**src/rtl/decoder_nx_scan.sv**
```systemverilog
// ---------------------------------------------------------------------------
// decoder_nx_scan
//   N-to-2**N one-hot decoder with two operating modes:
//     direct decode : result follows the last loaded select value.
//     auto-scan     : the asserted bit walks 0..OUT_W-1, holding each index
//                     for (dwell+1) clock cycles, and wraps back to 0.
//   All outputs are registered. There is no combinational path from any
//   input to any output.
//
// Parameters
//   N          select width
//   OUT_W      output width (derived as 2**N, do not override)
//   DWELL_W    width of the scan dwell count
//   ACTIVE_LOW 1 = result bits are active-low
//
// Ports
//   clk        rising-edge clock
//   rst_n      asynchronous active-low reset
//   en         block enable; 0 returns the block to IDLE
//   mode       0 = direct decode, 1 = auto-scan
//   in         select value, loaded when in_valid = 1
//   in_valid   load strobe for in
//   dwell      scan step period minus 1, in clk cycles
//   result     one-hot decode of idx (polarity set by ACTIVE_LOW)
//   idx        index of the asserted result bit
//   out_valid  high while result carries a decoded value
//   wrap       one-cycle pulse when the scan index wraps OUT_W-1 -> 0
// ---------------------------------------------------------------------------
module decoder_nx_scan #(
   parameter int N          = 2,
   parameter int OUT_W      = 2**N,
   parameter int DWELL_W    = 8,
   parameter bit ACTIVE_LOW = 1'b0
) (
   input  logic               clk,
   input  logic               rst_n,
   input  logic               en,
   input  logic               mode,
   input  logic [N-1:0]       in,
   input  logic               in_valid,
   input  logic [DWELL_W-1:0] dwell,
   output logic [OUT_W-1:0]   result,
   output logic [N-1:0]       idx,
   output logic               out_valid,
   output logic               wrap
);

   typedef enum logic [1:0] {
      IDLE   = 2'd0,
      DIRECT = 2'd1,
      SCAN   = 2'd2
   } state_t;

   // Value of result when no bit is asserted.
   localparam logic [OUT_W-1:0] RESULT_OFF = {OUT_W{ACTIVE_LOW}};

   state_t             state;
   logic [DWELL_W-1:0] dwell_cnt;
   logic [N-1:0]       idx_inc;

   // N-bit addition wraps OUT_W-1 -> 0 on its own since OUT_W = 2**N.
   assign idx_inc = idx + 1'b1;

   // One-hot encode with output polarity applied.
   function automatic logic [OUT_W-1:0] encode(input logic [N-1:0] sel);
      logic [OUT_W-1:0] onehot;
      onehot      = '0;
      onehot[sel] = 1'b1;
      return ACTIVE_LOW ? ~onehot : onehot;
   endfunction

   always_ff @(posedge clk or negedge rst_n) begin
      if (!rst_n) begin
         state     <= IDLE;
         result    <= RESULT_OFF;
         idx       <= '0;
         out_valid <= 1'b0;
         wrap      <= 1'b0;
         dwell_cnt <= '0;
      end else begin
         // wrap is a single-cycle pulse; only the scan advance raises it.
         wrap <= 1'b0;

         if (!en) begin
            // Disable wins over every other input in the same cycle; idx
            // keeps its last value so software can still read it.
            state     <= IDLE;
            result    <= RESULT_OFF;
            out_valid <= 1'b0;
         end else begin
            case (state)
               IDLE: begin
                  if (mode) begin
                     state     <= SCAN;
                     idx       <= '0;
                     result    <= encode('0);
                     dwell_cnt <= dwell;
                     out_valid <= 1'b1;
                  end else if (in_valid) begin
                     state     <= DIRECT;
                     idx       <= in;
                     result    <= encode(in);
                     out_valid <= 1'b1;
                  end
               end

               DIRECT: begin
                  if (mode) begin
                     state     <= SCAN;
                     idx       <= '0;
                     result    <= encode('0);
                     dwell_cnt <= dwell;
                  end else if (in_valid) begin
                     idx    <= in;
                     result <= encode(in);
                  end
               end

               SCAN: begin
                  if (!mode) begin
                     // Leaving scan keeps the current position unless a new
                     // select arrives in the same cycle.
                     state <= DIRECT;
                     if (in_valid) begin
                        idx    <= in;
                        result <= encode(in);
                     end
                  end else if (dwell_cnt == '0) begin
                     // The period of the next step uses dwell as sampled now.
                     idx       <= idx_inc;
                     result    <= encode(idx_inc);
                     dwell_cnt <= dwell;
                     wrap      <= &idx;
                  end else begin
                     dwell_cnt <= dwell_cnt - 1'b1;
                  end
               end

               default: begin
                  state     <= IDLE;
                  result    <= RESULT_OFF;
                  out_valid <= 1'b0;
               end
            endcase
         end
      end
   end

endmodule

```
**config.mk**
```make
export PLATFORM = asap7
export DESIGN_NAME = decoder_nx_scan
export DESIGN_NICKNAME = d
export VERILOG_FILES = /design/src/rtl/decoder_nx_scan.sv
export SDC_FILE = /design/constraint.sdc
export NUM_CORES = 1
export LEC_CHECK = 0
export ABC_AREA = 1
export BUFFER_PORTS_ARGS = -buffer_cell BUFx2_ASAP7_75t_R
export CAP_MARGIN = 10
export CORE_ASPECT_RATIO = 1.1
export CORE_MARGIN = 1.5
export CORE_UTILIZATION = 35
export CORNER = TC
export CTS_CLUSTER_SIZE = 10
export DETAILED_ROUTE_END_ITERATION = 16
export PLACE_DENSITY = 0.56
export SLEW_MARGIN = 20
export SYNTH_ARGS = -nofsm -noshare
export SYNTH_HDL_FRONTEND = slang
export SYNTH_SLANG_ARGS = --single-unit
```
**constraint.sdc**
```tcl
# times in ps, capacitances in fF
create_clock -name clk -period 299 [get_ports clk]
set_clock_uncertainty 20 [all_clocks]
set_input_delay 14.95 -clock clk [delete_from_list [all_inputs] [get_ports clk]]
set_output_delay 14.95 -clock clk [all_outputs]
set_load 10 [all_outputs]
```
==> impl_metrics.tcl, run 1 <==
set metrics [dict create \
    cts_tree "built" \
    grt_use_m3 0.109 \
    area_delta_synth_final_pct 34.6 \
    final_common_cell "BUFx2" \
    grtUsagem4 0.0127 \
    synthCells 168 \
    ant_nets 0 \
    power.total_w 0.000219 \
    max_slew_margin 0.679 \
    cp-end-kind "flip-flop" \
    synth.distinct_cells 24 \
    drive_gt1_frac 0.356 \
    path_clk_slew_ps 34 \
    synthSimpleGateAreaFrac 0.335 \
    period_needed_ps 289 \
    crit_family "compound AO/OA/AOI/OAI gates" \
    fin_nets 266 \
    first_global_vias 1663 \
    cp_cell_sequence "NAND2x1, NOR2x1, AOI21x1, OAI21x1, BUFx2, OAI21x1" \
    antennaDiodeCount 0 \
    cellLeakagePower_nw 19.6 \
    slew_violations 0 \
    place.gp.congestion 0.509 \
    synthFlopType "DFFASRHQNx1" \
    dr_wl_m4_um 24 \
    remaining_drc_errors 0 \
    worst_path_max_delay_cell "DFFASRHQNx1" \
    num_vias 1642 \
    path_class "reg -> reg" \
    synthXorXnorAreaFrac 0.0152 \
    synth_area_um2 21.2 \
    core_area_um2 57.9 \
    synth_seq_cells 18 \
    finalHoldViolCount 0 \
    grt_pass1_wl_um 736 \
    floorplan.initialDensity 0.365 \
    grt.overflow.total 0 \
    crit_buf_inv 1 \
    powerDensity_nw_per_um2 7670 \
    wl_m2_um 170 \
    firstDrtPassIters 2 \
    grtUsageTotal 0.0486 \
    path_common_cell "OAI21x1" \
    min_path_type "in -> async" \
    crit_path_max_incr_delay_ps 75 \
    clock-root-buffer "BUFx2" \
    setup-violations-final 0 \
    m3_length_um 226 \
    synthArstFlopShare 1.00 \
    final_cell_mix "BUFx2 (58), NAND2x1 (23), OAI21x1 (23), INVx1 (20)" \
    fp.dieH_um 11.2 \
    yosysWarnings 1 \
    cts-resized-gates 0 \
    synth_comb_area_leader "simple AND/OR/NAND/NOR gates" \
    outcome "completed" \
    seq_area_frac_synth 0.322 \
    fill_cells 354 \
    m2_usage 0.0986 \
    drv_cap 0 \
    hold_ws_ps 0.141 \
    viasPerCell 5.33 \
    cts_buffers 3 \
    fp-row-count 29 \
    pin_count 23 \
    crit_fanout 9 \
    max-vdd-ir-drop_mv 1.47 \
    worst_setup_path_start_kind "flip-flop" \
    period_share 0.966 \
    die-area_um2 116 \
    wl_per_cell_um 1.40 \
    max_freq_ghz 3.46 \
    synth_compound_area_frac 0.261 \
    dp_hpwl_um 338 \
    grt_max_degree 19 \
    h-tree-depth 1 \
    drt-total-wl_um 431 \
    cts.sinks 18 \
    synthAdderAreaFrac 0 \
    die_w_um 10.4 \
    rsz0062_at_grt "false" \
    finalSetupTns_ps 0 \
    tightest_slew_ps 103 \
    grt-busiest-layer "M3" \
    clockBufferDepth 2 \
    portBuffers 22 \
    arrival_ps 297 \
    first_iter_violations 17 \
    insertion_delay_ps 46 \
    crit_required_ps 307 \
    postSynthAreaPerCell_um2 0.126 \
]
==> cells by family (layout without fill, tap and decap cells) <==
family	after synthesis	count (layout)
DFF	18	18
AOI/OAI and AO/OA	50	50
xor gates and xnor gates	2	2
other	1	18
and+or+nand+nor	71	71
buffers and inverters	26	91
==> worst min-delay path, stage by stage <==
cell and delay (ps):
BUFx2 13, BUFx2 16, BUFx2 16, BUFx2 44
==> per-layer routing <==
metal | part of all wire | up-vias
M1 | - | 690
M2 | 0.39 | 885
M3 | 0.52 | 55
M4 | 0.056 | 12
M5 | 0.021 | 0
M6 | 0 | 0
M7 | 0 | -
==> cell usage after synthesis (all sizes together), types with 2 or more instances <==
master,number,area share
AND2,7,0.032
AO21,9,0.037
AOI21,15,0.083
BUF,3,0.014
DFFASRHQN,18,0.32
INV,23,0.051
NAND2,25,0.11
NAND3,6,0.045
NOR2,21,0.095
OA21,3,0.014
OAI21,23,0.13
OR3,8,0.033
XOR2,2,0.015
==> stage by stage <==
| step | area [um2] | std cells | utilization | worst slack (ps) |
|---|---|---|---|---|
| after CTS | 28.5 | 308 | 0.492 | 11.3 |
| after global routing | 28.5 | 308 | 0.492 | 0.132 |
| after global placement | 25.7 | 271 | 0.444 | 28.9 |
| final | 28.5 | 308 | 0.492 | 10.1 |
| after floorplan | 21.9 | 185 | - | 38.7 |
| after detailed placement | 25.7 | 271 | 0.444 | 23.5 |
==> flip-flops by register name (all words and copies together), names as in the netlist <==
register / cells
dwell_cnt: 8
idx: 2
out_valid: 1
result: 4
state: 2
wrap: 1
==> layout make-up <==
type | instances | area, um2 | share of cell area
multi-input cells | 123 | 12.9 | 0.454
flip-flops and latches | 18 | 6.82 | 0.239
repair buffers | 64 | 4.80 | 0.168
well taps | 58 | 1.69 | 0.0593
inverters | 23 | 1.08 | 0.0379
tie cells | 18 | 0.787 | 0.0276
clock buffers | 4 | 0.394 | 0.0138
==> report_power, final <==
group	internal, W	total [W]	switching (W)
sequential	0.0000649	0.0000757	0.0000108
clock	0.0000216	0.0000451	0.0000235
combinational	0.0000392	0.0000980	0.0000587
total	0.000126	0.000219	0.0000930
==> worst paths after layout <==
kind | slack (ps) | to | start | cells past startpoint
setup reg to reg | 10 | dwell_cnt[0]$_DFFE_PN0P_ | dwell_cnt[4]$_DFFE_PN0P_ | 6
hold reg to reg | 35 | out_valid$_DFFE_PN0P_ | out_valid$_DFFE_PN0P_ | 1
min in group clk | 7 | out_valid$_DFFE_PN0P_ | en | 5
setup / recovery | 10 | dwell_cnt[0]$_DFFE_PN0P_ | dwell_cnt[4]$_DFFE_PN0P_ | 6
hold / removal | 0.1 | result[2]$_DFFE_PN0P_ | rst_n | 4
max in group asynchronous | 234 | dwell_cnt[5]$_DFFE_PN0P_ | rst_n | 4
==> timing repair <==
item	CTS	global route
endpoints found under the hold margin	35	0
hold buffers	33	0
setup buffers	0	0
Power figures use the tool's default switching activity.
==> run 2, diff against run 1 <==
- PLACE_DENSITY: 0.56 -> 0.53
==> run 2 against run 1 <==
Compared with the run above:
- total power fell by 5.9%
- sequential share of layout area increased by 0.39 points
- fmax is 5.7% higher
- combinational power fell by 2%
- worst setup slack improved by 16 ps
- sequential power grew 0.9%
- flip-flop and latch count unchanged
- critical path depth fell by 1
- critical endpoint is now result[2]$_DFFE_PN0P_
==> impl_metrics.tcl, run 2 (synthesized netlist as in run 1, its figures left out) <==
set metrics [dict create \
    outcome "completed" \
    min_path_type "in -> reg" \
    worst_slack_ps 25.7 \
    m2_usage 0.102 \
    tightest_slew_ps 82.9 \
    dpl_worst_slack_ps 23.9 \
    arrival_ps 294 \
    powerDensity_nw_per_um2 7330 \
    die_w_um 10.4 \
    final_common_cell "BUFx2" \
    wl_per_cell_um 1.44 \
    period_share 0.914 \
    largest_reg_flops 8 \
    reg_top3 "dwell_cnt (8), result (4)" \
    clockBufferDepth 2 \
    period_needed_ps 273 \
    cts-resized-gates 0 \
    grt.overflow.total 0 \
    combPwrFrac 0.468 \
    rsz0062_at_grt "false" \
    setup-violations-final 0 \
    m3_length_um 224 \
    cts.sinks 18 \
    cp-end-kind "flip-flop" \
    drt-total-wl_um 435 \
    first_iter_violations 27 \
    first_global_vias 1690 \
    crit_required_ps 320 \
    core_area_um2 57.9 \
    place.gp.congestion 0.507 \
    clkPwrFrac 0.161 \
    p_sw_w 0.0000920 \
    grt_use_m3 0.103 \
    num_vias 1654 \
    path_clk_slew_ps 33 \
    drive_gt1_frac 0.343 \
    min_path_cells 4 \
    insertion_delay_ps 46 \
    max_freq_ghz 3.66 \
    drv_cap 0 \
    r2r_cells 5 \
    grt-busiest-layer "M3" \
    fin_nets 262 \
    final_cell_mix "BUFx2 (57), NAND2x1 (23), OAI21x1 (23), INVx1 (20)" \
    fill_cells 326 \
    die-area_um2 116 \
    grtUsageTotal 0.0487 \
    worstSetupStartpoint "dwell_cnt[4]$_DFFE_PN0P_" \
    cellLeakagePower_nw 19.0 \
    clock-root-buffer "BUFx2" \
    fp.dieH_um 11.2 \
    intPower_w 0.000114 \
    firstDrtPassIters 2 \
    slew_violations 0 \
    area_delta_synth_final_pct 32.5 \
    wl_m2_um 170 \
    dr_wl_m4_um 24 \
    pin_count 23 \
    portBuffers 22 \
    viasPerCell 5.46 \
    pwr-share-seq 0.372 \
    finalHoldViolCount 0 \
    floorplan.initialDensity 0.365 \
    ant_nets 0 \
    cts_tree "built" \
    dp_hpwl_um 344 \
    antennaDiodeCount 0 \
    crit_fanout 6 \
    worstReg2RegStart "dwell_cnt[4]$_DFFE_PN0P_" \
    finalSetupTns_ps 0 \
    remaining_drc_errors 0 \
    grtUsagem4 0.0141 \
    sw_frac_of_total 0.447 \
    worstHoldStart "en" \
    cts_buffers 3 \
    grt_max_degree 19 \
    top_register "dwell_cnt" \
    h-tree-depth 1 \
    fp-row-count 29 \
    max-vdd-ir-drop_mv 1.63 \
    grt_pass1_wl_um 739 \
    path_class "reg -> reg" \
    worst_setup_path_start_kind "flip-flop" \
    max_slew_margin 0.741 \
]
## run 2: path summary, 6_finish.rpt
check | slack (ps) | endpoint
worst max-delay path | 26 | result[2]$_DFFE_PN0P_
worst min-delay path | 5 | state[1]$_DFFE_PN0P_
worst max register to register | 26 | result[2]$_DFFE_PN0P_
worst min register to register | 34 | out_valid$_DFFE_PN0P_
max in group asynchronous | 218 | result[2]$_DFFE_PN0P_
min in group asynchronous | 13 | out_valid$_DFFE_PN0P_
## run 2: routing by layer
layer  up-vias  share of wire
M1         681              -
M2         914           0.39
M3          43           0.51
M4          16          0.055
M5           0          0.039
M6           0              0
M7           -              0
## run 2: area by class of cell
class	count	area [um2]	area share
repair buffers	60	4.52	0.161
tie cells	18	0.787	0.0281
multi-input cells	123	12.9	0.461
clock buffers	3	0.219	0.00780
well taps	58	1.69	0.0603
flip-flops and latches	18	6.82	0.243
inverters	23	1.08	0.0385
## run 2: repair_timing
item | in CTS | in global routing
endpoints found under the setup margin | 0 | 2
hold buffers | 32 | 0
setup buffers | 0 | 1
hold endpoints to repair | 35 | 0
## run 2: stage by stage
stage                     hold WS [ps]  cells   util  power [W]  instance area (um2)
after floorplan                  -26.2    185      -   0.000151                 21.9
after global placement            9.44    267  0.438   0.000166                 25.4
after detailed placement          9.76    267  0.438   0.000167                 25.4
after global routing              4.42    303  0.484   0.000215                 28.1
after CTS                         4.08    302  0.482   0.000207                 27.9
final                             5.25    303  0.484   0.000206                 28.1
## run 2: worst max-delay path, stage by stage (launching register included)
cell         delay [ps]
DFFASRHQNx1          76
NAND2x1              34
NOR2x1               30
NAND2x1              45
AO21x1               45
OAI21x1              16
## run 2: power by group through the flow
stage	clock network, W	logic, W	registers (W)
2_1_floorplan	0	0.0000748	0.0000760
3_3_place_gp	0	0.0000878	0.0000780
3_5_place_dp	0	0.0000883	0.0000783
4_1_cts	0.0000344	0.0000964	0.0000765
5_1_grt	0.0000363	0.000102	0.0000772
6_report	0.0000330	0.0000963	0.0000764
